**config.mk**
```make
export PLATFORM = asap7
export DESIGN_NAME = multi_cycle_control
export DESIGN_NICKNAME = d
export VERILOG_FILES = /design/src/rtl/multi_cycle_control_pkg.sv /design/src/rtl/multi_cycle_control_next_state.sv /design/src/rtl/multi_cycle_control.sv
export SDC_FILE = /design/constraint.sdc
export NUM_CORES = 1
export LEC_CHECK = 0
export ABC_AREA = 1
export ABC_CLOCK_PERIOD_IN_PS = 175
export BUFFER_PORTS_ARGS = -buffer_cell BUFx2_ASAP7_75t_R
export CELL_PAD_IN_SITES_DETAIL_PLACEMENT = 0
export CELL_PAD_IN_SITES_GLOBAL_PLACEMENT = 2
export CORE_MARGIN = 1
export CORE_UTILIZATION = 26
export CORNER = BC
export CTS_BUF_LIST = BUFx8_ASAP7_75t_R BUFx16f_ASAP7_75t_R
export DETAILED_ROUTE_END_ITERATION = 7
export PLACE_DENSITY_LB_ADDON = 0.1
export RECOVER_POWER = 50
export REMOVE_ABC_BUFFERS = 1
export SKIP_LAST_GASP = 1
export SLEW_MARGIN = 0
export SYNTH_ARGS = -nofsm -noshare
export SYNTH_HDL_FRONTEND = slang
export SYNTH_SLANG_ARGS = --single-unit
```
**constraint.sdc**
```tcl
# times in ps, capacitances in fF
create_clock -name clk -period 175 [get_ports clk]
set_input_delay 35 -clock clk [delete_from_list [all_inputs] [get_ports clk]]
set_output_delay 35 -clock clk [all_outputs]
set_load 2 [all_outputs]
```
**src/rtl/multi_cycle_control_pkg.sv**
```systemverilog
// Shared encodings for the multi-cycle RV32I control unit: opcodes, states,
// ALU classes, datapath mux selects and the control-word payload.
package multi_cycle_control_pkg;

  localparam int unsigned OP_W     = 7;
  localparam int unsigned ST_W     = 4;
  localparam int unsigned ALU_OP_W = 3;
  localparam int unsigned SEL_W    = 2;

  localparam logic [OP_W-1:0] OP_R_TYPE = 7'b0110011;
  localparam logic [OP_W-1:0] OP_I_TYPE = 7'b0010011;
  localparam logic [OP_W-1:0] OP_LOAD   = 7'b0000011;
  localparam logic [OP_W-1:0] OP_STORE  = 7'b0100011;
  localparam logic [OP_W-1:0] OP_BRANCH = 7'b1100011;
  localparam logic [OP_W-1:0] OP_LUI    = 7'b0110111;
  localparam logic [OP_W-1:0] OP_JAL    = 7'b1101111;
  localparam logic [OP_W-1:0] OP_JALR   = 7'b1100111;

  typedef enum logic [ST_W-1:0] {
    S_FETCH     = 4'd0,
    S_DECODE    = 4'd1,
    S_MEM_ADDR  = 4'd2,
    S_MEM_READ  = 4'd3,
    S_MEM_WB    = 4'd4,
    S_MEM_WRITE = 4'd5,
    S_EXEC_R    = 4'd6,
    S_EXEC_I    = 4'd7,
    S_LUI       = 4'd8,
    S_ALU_WB    = 4'd9,
    S_BRANCH    = 4'd10,
    S_JAL       = 4'd11,
    S_JALR      = 4'd12,
    S_TRAP      = 4'd13
  } state_e;

  localparam logic [ALU_OP_W-1:0] ALU_R   = 3'b000;
  localparam logic [ALU_OP_W-1:0] ALU_I   = 3'b001;
  localparam logic [ALU_OP_W-1:0] ALU_BR  = 3'b010;
  localparam logic [ALU_OP_W-1:0] ALU_LUI = 3'b011;
  localparam logic [ALU_OP_W-1:0] ALU_ADD = 3'b100;

  localparam logic [SEL_W-1:0] PC_SRC_ALU    = 2'b00;
  localparam logic [SEL_W-1:0] PC_SRC_ALUOUT = 2'b01;

  localparam logic [SEL_W-1:0] WB_ALUOUT = 2'b00;
  localparam logic [SEL_W-1:0] WB_MDR    = 2'b01;
  localparam logic [SEL_W-1:0] WB_PC     = 2'b10;

  localparam logic [SEL_W-1:0] A_PC     = 2'b00;
  localparam logic [SEL_W-1:0] A_RS1    = 2'b01;
  localparam logic [SEL_W-1:0] A_OLD_PC = 2'b10;
  localparam logic [SEL_W-1:0] A_ZERO   = 2'b11;

  localparam logic [SEL_W-1:0] B_RS2  = 2'b00;
  localparam logic [SEL_W-1:0] B_FOUR = 2'b01;
  localparam logic [SEL_W-1:0] B_IMM  = 2'b10;

  typedef struct packed {
    logic                pc_write;
    logic                pc_write_cond;
    logic [SEL_W-1:0]    pc_src;
    logic                iord;
    logic                mem_read;
    logic                mem_write;
    logic                ir_write;
    logic                reg_write;
    logic [SEL_W-1:0]    mem_to_reg;
    logic [SEL_W-1:0]    alu_src_a;
    logic [SEL_W-1:0]    alu_src_b;
    logic [ALU_OP_W-1:0] alu_op;
    logic                illegal;
  } ctrl_t;

endpackage

```
**src/rtl/multi_cycle_control_next_state.sv**
```systemverilog
// Next-state logic of the multi-cycle control FSM.
module multi_cycle_control_next_state
  import multi_cycle_control_pkg::*;
#(
  parameter bit ILLEGAL_HALT = 1'b1
) (
  input  state_e          state_i,
  input  logic [OP_W-1:0] op_i,
  input  logic            mem_ready_i,
  output state_e          next_state_c_o
);

  always_comb begin
    next_state_c_o = S_FETCH;
    case (state_i)
      S_FETCH:     next_state_c_o = mem_ready_i ? S_DECODE : S_FETCH;
      S_DECODE: begin
        case (op_i)
          OP_R_TYPE:         next_state_c_o = S_EXEC_R;
          OP_I_TYPE:         next_state_c_o = S_EXEC_I;
          OP_LOAD, OP_STORE: next_state_c_o = S_MEM_ADDR;
          OP_BRANCH:         next_state_c_o = S_BRANCH;
          OP_LUI:            next_state_c_o = S_LUI;
          OP_JAL:            next_state_c_o = S_JAL;
          OP_JALR:           next_state_c_o = S_JALR;
          default:           next_state_c_o = S_TRAP;
        endcase
      end
      S_MEM_ADDR:  next_state_c_o = (op_i == OP_LOAD) ? S_MEM_READ : S_MEM_WRITE;
      S_MEM_READ:  next_state_c_o = mem_ready_i ? S_MEM_WB : S_MEM_READ;
      S_MEM_WRITE: next_state_c_o = mem_ready_i ? S_FETCH : S_MEM_WRITE;
      S_EXEC_R, S_EXEC_I, S_LUI: next_state_c_o = S_ALU_WB;
      S_TRAP:      next_state_c_o = ILLEGAL_HALT ? S_TRAP : S_FETCH;
      // Writeback/PC-update states and undefined encodings all return to fetch.
      default:     next_state_c_o = S_FETCH;
    endcase
  end

endmodule

```
**src/rtl/multi_cycle_control.sv**
```systemverilog
// Multi-cycle RV32I control unit: state register plus per-state datapath
// control decode, with a Mealy fetch-complete strobe on Mem_Ready_i.
module multi_cycle_control
  import multi_cycle_control_pkg::*;
#(
  parameter int unsigned ALU_OP_WIDTH = 3,
  parameter int unsigned STATE_WIDTH  = 4,
  parameter bit          ILLEGAL_HALT = 1'b1
) (
  input  logic                    clk,
  input  logic                    reset,
  input  logic [OP_W-1:0]         OP_i,
  input  logic                    Mem_Ready_i,
  output logic                    PC_Write_o,
  output logic                    PC_Write_Cond_o,
  output logic [1:0]              PC_Src_o,
  output logic                    IorD_o,
  output logic                    Mem_Read_o,
  output logic                    Mem_Write_o,
  output logic                    IR_Write_o,
  output logic                    Reg_Write_o,
  output logic [1:0]              Mem_to_Reg_o,
  output logic [1:0]              ALU_Src_A_o,
  output logic [1:0]              ALU_Src_B_o,
  output logic [ALU_OP_WIDTH-1:0] ALU_Op_o,
  output logic                    Illegal_Op_o,
  output logic [STATE_WIDTH-1:0]  State_o
);

  state_e state_q, state_d;
  ctrl_t  ctl, ctl_c;

  multi_cycle_control_next_state #(
    .ILLEGAL_HALT (ILLEGAL_HALT)
  ) u_next_state (
    .state_i        (state_q),
    .op_i           (OP_i),
    .mem_ready_i    (Mem_Ready_i),
    .next_state_c_o (state_d)
  );

  always_ff @(posedge clk or posedge reset) begin
    if (reset) state_q <= S_FETCH;
    else       state_q <= state_d;
  end

  always_comb begin
    ctl            = '0;
    ctl.pc_src     = PC_SRC_ALU;
    ctl.mem_to_reg = WB_ALUOUT;
    ctl.alu_src_a  = A_PC;
    ctl.alu_src_b  = B_RS2;
    ctl.alu_op     = ALU_R;
    case (state_q)
      S_FETCH: begin
        ctl.mem_read  = 1'b1;
        ctl.alu_src_b = B_FOUR;
        ctl.alu_op    = ALU_ADD;
        ctl.ir_write  = Mem_Ready_i;
        ctl.pc_write  = Mem_Ready_i;
      end
      S_DECODE: begin
        ctl.alu_src_a = A_OLD_PC;
        ctl.alu_src_b = B_IMM;
        ctl.alu_op    = ALU_ADD;
      end
      S_MEM_ADDR: begin
        ctl.alu_src_a = A_RS1;
        ctl.alu_src_b = B_IMM;
        ctl.alu_op    = ALU_ADD;
      end
      S_MEM_READ: begin
        ctl.iord     = 1'b1;
        ctl.mem_read = 1'b1;
      end
      S_MEM_WB: begin
        ctl.reg_write  = 1'b1;
        ctl.mem_to_reg = WB_MDR;
      end
      S_MEM_WRITE: begin
        ctl.iord      = 1'b1;
        ctl.mem_write = 1'b1;
      end
      S_EXEC_R: begin
        ctl.alu_src_a = A_RS1;
        ctl.alu_op    = ALU_R;
      end
      S_EXEC_I: begin
        ctl.alu_src_a = A_RS1;
        ctl.alu_src_b = B_IMM;
        ctl.alu_op    = ALU_I;
      end
      S_LUI: begin
        ctl.alu_src_a = A_ZERO;
        ctl.alu_src_b = B_IMM;
        ctl.alu_op    = ALU_LUI;
      end
      S_ALU_WB: ctl.reg_write = 1'b1;
      S_BRANCH: begin
        ctl.alu_src_a     = A_RS1;
        ctl.alu_op        = ALU_BR;
        ctl.pc_write_cond = 1'b1;
        ctl.pc_src        = PC_SRC_ALUOUT;
      end
      S_JAL: begin
        ctl.pc_write   = 1'b1;
        ctl.pc_src     = PC_SRC_ALUOUT;
        ctl.reg_write  = 1'b1;
        ctl.mem_to_reg = WB_PC;
      end
      // The A register was latched in DECODE, so rd == rs1 is safe here.
      S_JALR: begin
        ctl.alu_src_a  = A_RS1;
        ctl.alu_src_b  = B_IMM;
        ctl.alu_op     = ALU_ADD;
        ctl.pc_write   = 1'b1;
        ctl.pc_src     = PC_SRC_ALU;
        ctl.reg_write  = 1'b1;
        ctl.mem_to_reg = WB_PC;
      end
      S_TRAP:  ctl.illegal = 1'b1;
      default: ctl.illegal = 1'b0;
    endcase
    ctl_c = reset ? '0 : ctl;
  end

  assign PC_Write_o      = ctl_c.pc_write;
  assign PC_Write_Cond_o = ctl_c.pc_write_cond;
  assign PC_Src_o        = ctl_c.pc_src;
  assign IorD_o          = ctl_c.iord;
  assign Mem_Read_o      = ctl_c.mem_read;
  assign Mem_Write_o     = ctl_c.mem_write;
  assign IR_Write_o      = ctl_c.ir_write;
  assign Reg_Write_o     = ctl_c.reg_write;
  assign Mem_to_Reg_o    = ctl_c.mem_to_reg;
  assign ALU_Src_A_o     = ctl_c.alu_src_a;
  assign ALU_Src_B_o     = ctl_c.alu_src_b;
  assign ALU_Op_o        = ALU_OP_WIDTH'(ctl_c.alu_op);
  assign Illegal_Op_o    = ctl_c.illegal;
  assign State_o         = STATE_WIDTH'(state_q);

endmodule

```
# --- Yosys cells after proc, flatten, opt, wreduce, memory -nomap -nowiden ---
# Index checks and enable logic that the tools add are counted.
word_totals:
  reg_bits: 4
  inputBits: 10
  output_inout_bits: 23
  elab_cells: 53
classes:
  n_eq_ne: 21
  muxes: 20
  n_reduce_logical: 11
ops:
  columns: ["cell", "count"]
  rows:
  - ["$pmux W4 S7", 2]
  - ["$eq A4 B4 Y1 const B", 6]
  - ["$eq A7 B6 Y1 const B", 3]
  - ["$eq A7 B7 Y1 const B", 3]
  - ["$mux W19", 1]
  - ["$eq A4 B3 Y1 const B", 4]
  - ["$pmux W3 S4", 1]
  - ["$reduce_or A2 Y1", 5]
  - ["$reduce_or A5 Y1", 2]
  - ["$mux W1", 9]
  - ["$mux W3", 3]
  - ["$eq A4 B2 Y1 const B", 2]
  - ["$pmux W2 S2", 2]
  - ["$reduce_or A4 Y1", 2]
  - ["$eq A7 B2 Y1 const B", 1]
  - ["$eq A7 B5 Y1 const B", 1]
  - ["$pmux W2 S3", 1]
  - ["$eq A4 B1 Y1 const B", 1]
  - ["$logic_not A4 Y1", 1]
  - ["$reduce_or A3 Y1", 1]
  - ["$pmux W1 S2", 1]

# --- Depth between registers and ports, before layout ---
# Gate-level depths: netlist of the first run.
depth:
  ltp_word: 4
  depth_mapped: 8
  mapped_depth_nobuf: 7

# --- Hierarchy ---
# A second synthesis of the first run with hierarchy kept.
unflattened:
  cells_unflattened: 138
  area_unflattened_um2: 15.455
modules_own_cells:
  columns: ["mod", "instances", "cells_each", "area_per_inst_um2"]
  rows:
  - ["multi_cycle_control_next_state", 1, 75, 7.990]
  - ["multi_cycle_control", 1, 63, 7.465]

# --- Least setup slack after synthesis of the first run ---
# No wires, ideal clock.
synth_path:
  kind: "register -> output"
  startpoint: "reg state_q[3] (netlist: State_o[3])"
  endpoint: "out Mem_Read_o"
  t_arrival_ps: 147.6
  required_time_ps: 140.0
  setup_slack_ps: -7.6
  stages_incl_launch_ff: 6
  n_path_buf: 1
  path_cell_list: "DFFASRHQNx1 NAND2x2 INVx2 AND3x1 BUFx3 AO21x1"
synth_between:
  elab_chain_cells: 4
  elab_cells_between_ends: 5
  cone_classes: "eq/ne (1); mux (2); reduce/logical (2)"
synth_lines:
  columns: ["element", "line_no", "rtl"]
  rows:
  - ["start: declaration", "multi_cycle_control.sv:30", "state_e state_q, state_d;"]
  - ["start signal: assignment", "multi_cycle_control.sv:44", "else state_q <= state_d;"]
  - ["$eq A4 B2 Y1 / $logic_not A4 Y1 (equally long branches)", "multi_cycle_control.sv:54", "case (state_q)"]
  - ["$reduce_or A2 Y1 (no line) (*)", null, null]
  - ["$mux W1 (*)", "multi_cycle_control.sv:54", null]
  - ["$mux W19 (*)", "multi_cycle_control.sv:124", "ctl_c = reset ? '0 : ctl;"]
  - ["end: declaration", "multi_cycle_control.sv:18", "output logic Mem_Read_o,"]
# Every way passes the cells marked *; elsewhere a longest branch is shown, timed or not.

# --- Final worst setup path of the first run ---
layout_path:
  startpoint: "reg state_q[1] (netlist: State_o[1])"
  endpoint: "out ALU_Src_B_o[1]"
layout_between:
  elab_chain_cells: 4
  elab_cells_between_ends: 9
  cone_classes: "eq/ne (5); mux (2); reduce/logical (2)"
layout_lines:
  columns: ["element", "line_no", "rtl"]
  rows:
  - ["$eq A4 B4 Y1, or another cell as far along", "multi_cycle_control.sv:54", null]
  - ["$reduce_or A5 Y1 (no line)", null, null]
  - ["$pmux W2 S2 (*)", "multi_cycle_control.sv:54", null]
  - ["$mux W19 (*)", "multi_cycle_control.sv:124", null]
  - ["end: declaration", "multi_cycle_control.sv:24", "output logic [1:0] ALU_Src_B_o,"]
# Marks and branches as above.

==> out/metrics.yaml, run 1 <==
numCtsBuffers: 3
violations: "setup timing"
yosysSeqAreaShare_pct: 13.4
synth_seq_cells: 4
hpwl_um: 251
layout_commonest_cell: "BUFx3"
finalCriticalPeriod_ps: 212
largest_reg_flops: 4
via_count: 1070
worstMarginPinSlew_ps: 30.6
multi_input_area_um2: 8.81
rows: 24
p_per_area_nw_per_um2: 38100
start_kind: "flip-flop"
tritoncts: "done"
register_area_um2: 1.52
dieWidth_um: 8.59
outcome: "finished, violations left"
yosys.area.top_type: "DFFASRHQNx1"
hold_slack_ps: 11.0
cp.required_ps: 140
mostFrequentLayoutCells: "BUFx3, BUFx2, NAND2x1"
ir_worst_vdd_mv: 6.33
postCtsHoldBufs: 0
routed_wl_um: 282
cp_slowest_cell: "DFFASRHQNx1"
num-fill-cells: 258
drt_iter0_drc: 21
cap_violations: 0
htreeDepth: 1
reg2reg_depth: 9
r2r-end: "State_o[2]"
r2r_slack_ps: -6
gp_congestion: 0.484
numPortBuffers: 31
max_freq_mhz: 4720
synth_top_area_share_pct: 13.4
grt_pass1_vias: 1111
cts-root-buf: "BUFx8"
slowest_delay_ps: 41
crit_path_end_kind: "primary output"
boundaryPins: 33
cts_buffer_depth: 2
final_core_util_pct: 46.9
antenna_cells: 0
skew_ps: 0.318
avgSynthCellArea_um2: 0.106
power_leakage_uw: 0.0142
routedWlPerCell_um: 1.25
syn_to_final_growth_pct: 75.9
grt_pass1_wl_um: 487
drtPass1Iterations: 3
hp-class: "in -> async"
crit_chain: "BUFx6f, INVx8, OR4x2, NAND2x2, NOR2x1, AOI21x1, BUFx3"
insertion_delay_ps: 30
dp_worst_setup_slack_ps: -6.02
dieArea_um2: 73.8
ant_nets: 0
via_per_inst: 4.76
grt_max_degree: 10
netlist_top_cells_area: "DFFASRHQNx1, NAND2x1, NOR2x1"
drc_errors: 0
start_util_pct: 26.7
grt_setup_unrepaired: "true"
crit_type: "reg -> out"
ys_types: 30
path_clk_slew_ps: 6
finalNetCount: 189
grt_usage_pct: 5.05
period_share_pct: 121
dieHeight_um: 8.59
overflow: 0
yosysWarnings: 1
slew_viol_final: 0
syn_area_um2: 11.3
core_um2: 42.3
cts_sinks: 4
layout-drive-gt1-share_pct: 57.6
finalWorstSetupSlack_ps: -36.7
cp_data_arrival_time_ps: 177
r2r_start: "State_o[1]"
hold_viol: 0
path_max_fanout: 5
maxSlewHeadroom_pct: 90.4
postSynthCellCount: 107
setup_violations: 19
[what timing repair did]
action                                  CTS  global route
setup buffers                             7             6
pin swaps                                 6             7
cloned                                    0             0
endpoints found under the setup margin   18            21
resized for setup                        11            24
[synth_stat cells]
cell type / n
AND2x2: 2
AND3x1: 7
AND4x2: 1
AO21x1: 4
AO21x2: 2
AO221x1: 1
AOI211x1: 1
AOI21x1: 8
BUFx2: 1
BUFx3: 1
BUFx4f: 1
BUFx6f: 1
DFFASRHQNx1: 4
INVx1: 11
INVx2: 3
INVx4: 3
INVx8: 1
NAND2x1: 16
NAND2x2: 3
NAND3x1: 2
NOR2x1: 12
NOR2x2: 3
OA21x2: 3
OAI21x1: 9
OR2x2: 1
OR3x1: 1
OR4x1: 2
OR4x2: 1
TIEHIx1: 1
TIELOx1: 1
[per-layer routing]
metal	routed length (µm)	vias up	share of wire [%]	GRT usage, %
M1	-	480	-	-
M2	99	535	35	9.06
M3	157	41	56	11.8
M4	16	14	5.7	1.43
M5	9	0	3.2	1.84
M6	0	0	0	0
M7	0	-	0	0
[cells by family (layout without fill, tap and decap cells)]
| kind of cell | Yosys count | count (layout) | share of synthesized area (%) |
|---|---|---|---|
| other | 2 | 5 | 0.774 |
| buffers and inverters | 22 | 89 | 13.2 |
| AND/OR/NAND/NOR | 51 | 51 | 44.6 |
| AO/OA/AOI/OAI | 28 | 28 | 28.0 |
| flip-flops | 4 | 4 | 13.4 |
[power by group]
part / leakage, µW / total [µW] / internal, µW / switching, µW
Sequential: 0.000451 / 61.8 / 51.7 / 10.1
Clock: 0.000457 / 91.9 / 76.9 / 15.0
Combinational: 0.0133 / 603 / 313 / 290
Total: 0.0142 / 757 / 442 / 315
[worst max-delay path by stage]
| stage | from | to | slack [ps] |
|---|---|---|---|
| finish | State_o[1] | ALU_Src_B_o[1] | -37 |
| detailed placement | State_o[0] | ALU_Src_B_o[1] | -6 |
| global placement | State_o[0] | ALU_Src_B_o[1] | -6 |
| global route | State_o[2] | ALU_Src_B_o[1] | -42 |
| CTS | State_o[2] | ALU_Src_B_o[1] | -36 |
| floorplan | State_o[1] | ALU_Src_B_o[1] | -8 |
[cell type report]
cell class,count,share of cell area [%]
Clock buffer,3,2.64
Inverter,18,5.58
Multi-Input combinational cell,79,44.3
Sequential cell,4,7.63
Tap cell,48,7.04
Tie cell,5,1.10
Timing Repair Buffer,68,31.7
[metrics by stage]
stage / setup TNS [ps] / instance area (µm²) / power, µW / std cells
final: -467 / 19.9 / 757 / 225
after global routing: -546 / 19.9 / 788 / 225
after CTS: -464 / 18.6 / 707 / 221
after detailed placement: -24.0 / 17.2 / 565 / 211
after global placement: -22.4 / 17.2 / 567 / 211
after floorplan: -39.5 / 11.0 / 340 / 106
[critical path: cells and delay by family (launching register included)]
kind	cells	cell delay, ps
buf+inv	3	38
compound gates	1	8
flops	1	41
simple gates	3	57
No activity file was read; power rests on OpenSTA's default activity.
==> run 2: changes to the inputs <==
--- a/config.mk
+++ b/config.mk
@@ -11,7 +11,7 @@
 export CELL_PAD_IN_SITES_DETAIL_PLACEMENT = 0
 export CELL_PAD_IN_SITES_GLOBAL_PLACEMENT = 2
 export CORE_MARGIN = 1
-export CORE_UTILIZATION = 26
+export CORE_UTILIZATION = 25
 export CORNER = BC
 export CTS_BUF_LIST = BUFx8_ASAP7_75t_R BUFx16f_ASAP7_75t_R
 export DETAILED_ROUTE_END_ITERATION = 7
==> constraint.sdc (replaced) <==
# times in ps, capacitances in fF
create_clock -name clk -period 175 [get_ports clk]
set_input_delay 8.75 -clock clk [delete_from_list [all_inputs] [get_ports clk]]
set_output_delay 8.75 -clock clk [all_outputs]
set_load 2 [all_outputs]
==> run 2 against run 1 <==
  * Register-to-register slack better by 9 ps
  * Global-route usage down 0.49 points
  * Die area up 3.0%
  * The flow still finishes with violations (setup timing)
  * Critical endpoint unchanged
==> out/metrics.yaml, run 2 (same netlist as run 1, synthesis figures left out) <==
mostFrequentLayoutCells: "BUFx3, BUFx2, NAND2x1"
hold_viol: 0
ant_nets: 0
setup_violations: 11
maxSlewHeadroom_pct: 86.6
path_max_fanout: 5
cp_top_family: "simple AND/OR/NAND/NOR gates"
rows: 24
routedWlPerCell_um: 1.29
tritoncts: "done"
insertion_delay_ps: 31
grt_setup_unrepaired: "true"
ir_worst_vdd_mv: 5.14
layout-drive-gt1-share_pct: 53.9
largest_reg_flops: 4
cap_violations: 0
overflow: 0
finalWorstSetupSlack_ps: -15.6
cts_sinks: 4
slew_viol_final: 0
num-fill-cells: 248
multi_input_area_um2: 8.62
routed_wl_um: 275
hold_slack_ps: 10.4
dieArea_um2: 76.1
numPortBuffers: 31
reg2reg_depth: 9
grt_pass1_vias: 1021
numCtsBuffers: 3
cp_data_arrival_time_ps: 182
final_area_um2: 18.4
register_area_um2: 1.52
crit_path_end_kind: "primary output"
layout_commonest_cell: "BUFx3"
via_count: 1046
dieHeight_um: 8.72
path_clk_slew_ps: 7
placedInstanceArea_um2: 15.3
boundaryPins: 33
violations: "setup timing"
max_freq_mhz: 5250
syn_to_final_growth_pct: 63.2
r2r_start: "State_o[0]"
power_leakage_uw: 0.0127
crit_chain: "INVx4, OR4x2, NAND2x1, NOR2x1, AOI21x1, BUFx3"
crit_type: "reg -> out"
grt_usage_pct: 4.56
cp.required_ps: 166
stdcell_count: 213
finalNetCount: 177
drtPass1Iterations: 2
start_util_pct: 26.0
skew_ps: 0.518
worstMarginPinSlew_ps: 42.9
core_um2: 43.4
start_kind: "flip-flop"
dieWidth_um: 8.72
hp-class: "in -> async"
via_per_inst: 4.91
grt_pass1_wl_um: 447
placed_cells: 192
cp_slowest_cell: "DFFASRHQNx1"
slowest_delay_ps: 55
finalCriticalPeriod_ps: 191
gp_congestion: 0.497
cts_buffer_depth: 2
grt_max_degree: 14
hpwl_um: 234
period_share_pct: 109
antenna_cells: 0
p_per_area_nw_per_um2: 38100
final_core_util_pct: 42.5
drc_errors: 0
r2r_slack_ps: 3
critPathBufInv: 2
htreeDepth: 1
drt_iter0_drc: 10
outcome: "finished, violations left"
cts-root-buf: "BUFx8"
r2r-end: "State_o[2]"
run 2: metrics by stage:
step                      worst slack [ps]  total power, µW  TNS, ps
after detailed placement              5.95              467        0
after global placement                4.42              471        0
final                                -15.6              702    -99.4
after floorplan                       14.6              340        0
after global routing                 -20.6              726     -147
after CTS                            -15.9              656    -86.2
run 2: worst max path at each step:
stage               start             end  slack [ps]  cells after the start
2_1_floorplan  State_o[1]      State_o[0]          15                      5
3_3_place_gp   State_o[0]  ALU_Src_B_o[1]           4                      6
3_5_place_dp   State_o[0]  ALU_Src_B_o[1]           6                      6
4_1_cts        State_o[0]  ALU_Src_B_o[1]         -16                      6
5_1_grt        State_o[0]  ALU_Src_B_o[1]         -21                      6
6_report       State_o[0]  ALU_Src_B_o[1]         -16                      6
run 2: worst register-to-register path, stage by stage (launching register included):
cell and delay [ps]:
DFFASRHQNx1 55, INVx4 16, BUFx6f 16, NAND2x2 8, BUFx3 14, OAI21x1 12, OAI21x1 11, NAND2x1 10
NOR2x1 10, OAI21x1 7
run 2: layer usage:
layer | track usage (%) | vias to the layer above | wire length, µm
M7 | 0 | - | 0
M6 | 0 | 0 | 0
M5 | 1.74 | 0 | 9
M4 | 1.61 | 15 | 23
M3 | 9.78 | 45 | 138
M2 | 8.90 | 529 | 104
M1 | - | 457 | -
run 2: power breakdown:
group | total (µW) | switching [µW] | leakage, µW | internal [µW]
clock | 93.2 | 16.2 | 0.000457 | 77.0
combinational | 544 | 275 | 0.0118 | 269
sequential | 65.2 | 13.5 | 0.000451 | 51.8
run 2: layout make-up:
cell class                 instances  area share, %
tap                               48           7.59
sequential                         4           8.22
clock buffer                       3           2.85
multi-input combinational         79           46.7
inverter                          18           6.09
tie                                5           1.19
timing repair buffer              56           27.4
run 2: repair_timing:
action	in CTS	in global routing
setup endpoints to repair	13	14
setup buffers	12	6
pin swaps	8	6
hold buffers	1	0
cloned	0	0
endpoints found under the hold margin	4	0
resized for setup	15	13
==> run 3: changes to the inputs <==
--- a/config.mk
+++ b/config.mk
@@ -18,6 +18,7 @@
 export PLACE_DENSITY_LB_ADDON = 0.1
 export RECOVER_POWER = 50
 export REMOVE_ABC_BUFFERS = 1
+export SETUP_SLACK_MARGIN = 2.0
 export SKIP_LAST_GASP = 1
 export SLEW_MARGIN = 0
 export SYNTH_ARGS = -nofsm -noshare
==> run 3 against run 2 <==
  * First-iteration DRC count shrank 50%
  * Fmax is essentially flat
  * Sequential power is essentially flat
  * Via count shrank 0.48%
  * Worst setup slack is essentially flat
  * Largest power group unchanged
  * Critical path depth is the same
  * Cell area is the same
  * Total power is essentially flat
  * Non-clock buffer count is the same
  * The flow still finishes with violations (setup timing)
  * Sequential share of layout area is the same
  * Sequential cell count is the same
  * Core utilization is the same
==> out/metrics.yaml, run 3 (same netlist as run 1, synthesis figures left out) <==
via_count: 1041
start_util_pct: 26.0
cts_buffer_depth: 2
power_frac_comb_pct: 77.5
worstMarginPinSlew_ps: 42.9
r2r_slack_ps: 3
num-fill-cells: 248
final_core_util_pct: 42.5
crit_path_end_kind: "primary output"
ir_worst_vdd_mv: 5.14
crit_chain: "INVx4, OR4x2, NAND2x1, NOR2x1, AOI21x1, BUFx3"
grt_max_degree: 14
cp_data_arrival_time_ps: 182
mostFrequentLayoutCells: "BUFx3, BUFx2, NAND2x1"
finalNetCount: 177
r2r_start: "State_o[0]"
cts-root-buf: "BUFx8"
tritoncts: "done"
boundaryPins: 33
power_leakage_uw: 0.0127
start_kind: "flip-flop"
slew_viol_final: 0
crit_type: "reg -> out"
routed_wl_um: 275
grt_setup_unrepaired: "true"
outcome: "finished, violations left"
slowest_delay_ps: 55
grt_usage_pct: 4.56
p_sw_share_pct: 43.4
layout_commonest_cell: "BUFx3"
numPortBuffers: 31
clkPwrFrac_pct: 13.3
grt_pass1_wl_um: 446
overflow: 0
intPower_uw: 398
syn_to_final_growth_pct: 63.2
antenna_cells: 0
dieHeight_um: 8.72
layout-drive-gt1-share_pct: 53.9
violations: "setup timing"
skew_ps: 0.518
grt_pass1_vias: 1026
stdcell_count: 213
path_max_fanout: 5
hold_viol: 0
htreeDepth: 1
core_um2: 43.4
gp_congestion: 0.497
numCtsBuffers: 3
max_freq_mhz: 5250
ant_nets: 0
via_per_inst: 4.89
dieArea_um2: 76.1
p_seq_share_pct: 9.3
p_switching_uw: 305
cp_slowest_cell: "DFFASRHQNx1"
startpoint: "State_o[0]"
finalCriticalPeriod_ps: 191
drc_errors: 0
cp.required_ps: 166
insertion_delay_ps: 31
routedWlPerCell_um: 1.29
setup_violations: 11
largest_reg_flops: 4
placed_cells: 192
period_share_pct: 109
reg2reg_depth: 9
cap_violations: 0
finalWorstSetupSlack_ps: -15.6
rows: 24
hp-class: "in -> async"
drtPass1Iterations: 2
drt_iter0_drc: 5
maxSlewHeadroom_pct: 86.6
hpwl_um: 234
dp_worst_setup_slack_ps: 5.95
path_clk_slew_ps: 7
r2r-end: "State_o[2]"
p_per_area_nw_per_um2: 38100
dieWidth_um: 8.72
total_power_uw: 702
cts_sinks: 4
run 3: power by group through the flow:
stage          clock network [µW]  logic [µW]  registers, µW
4_1_cts                      93.4         497           65.4
2_1_floorplan                   0         252           87.9
6_report                     93.2         544           65.2
3_3_place_gp                    0         404           66.9
3_5_place_dp                    0         401           66.5
5_1_grt                      94.3         566           66.0
run 3: worst max-delay path: cells and delay by family (launching register included):
family / cells / cell delay, ps
and+or+nand+nor: 3 / 58
DFF: 1 / 55
buffers and inverters: 2 / 28
AOI/OAI and AO/OA: 1 / 9
run 3: worst max-delay path by stage:
stage / slack [ps] / cells past startpoint / to
floorplan: 15 / 5 / State_o[0]
detailed placement: 6 / 6 / ALU_Src_B_o[1]
global placement: 4 / 6 / ALU_Src_B_o[1]
CTS: -16 / 6 / ALU_Src_B_o[1]
finish: -16 / 6 / ALU_Src_B_o[1]
global route: -21 / 6 / ALU_Src_B_o[1]
run 3: area by class of cell:
class / count / area (µm²) / share of cell area (%)
Clock buffer: 3 / 0.525 / 2.85
Inverter: 18 / 1.12 / 6.09
Multi-Input combinational cell: 79 / 8.62 / 46.7
Sequential cell: 4 / 1.52 / 8.22
Tap cell: 48 / 1.40 / 7.59
Tie cell: 5 / 0.219 / 1.19
Timing Repair Buffer: 56 / 5.04 / 27.4
run 3: routing by layer:
metal	part of all wire (%)	wire, µm	GRT usage, %
M2	38	105	8.71
M5	3.6	10	1.80
M4	8.0	22	1.55
M3	50	138	9.91
M7	0	0	0
M6	0	0	0
run 3: timing repair:
| action | in CTS | in global routing |
|---|---|---|
| hold buffers | 1 | 0 |
| setup buffers | 12 | 6 |
| endpoints found under the setup margin | 13 | 16 |
| endpoints found under the hold margin | 4 | 0 |
| gates resized for setup | 16 | 12 |
| cloned | 0 | 0 |
| pin swaps | 8 | 7 |
run 3: through the flow:
stage / hold WS, ps / setup TNS [ps] / area, µm²
6_report: 10.4 / -99.4 / 18.4
3_5_place_dp: 31.7 / 0 / 15.3
5_1_grt: 14.2 / -147 / 18.4
3_3_place_gp: 31.7 / 0 / 15.3
2_1_floorplan: 6.47 / 0 / 11.0
4_1_cts: 10.4 / -86.7 / 17.6
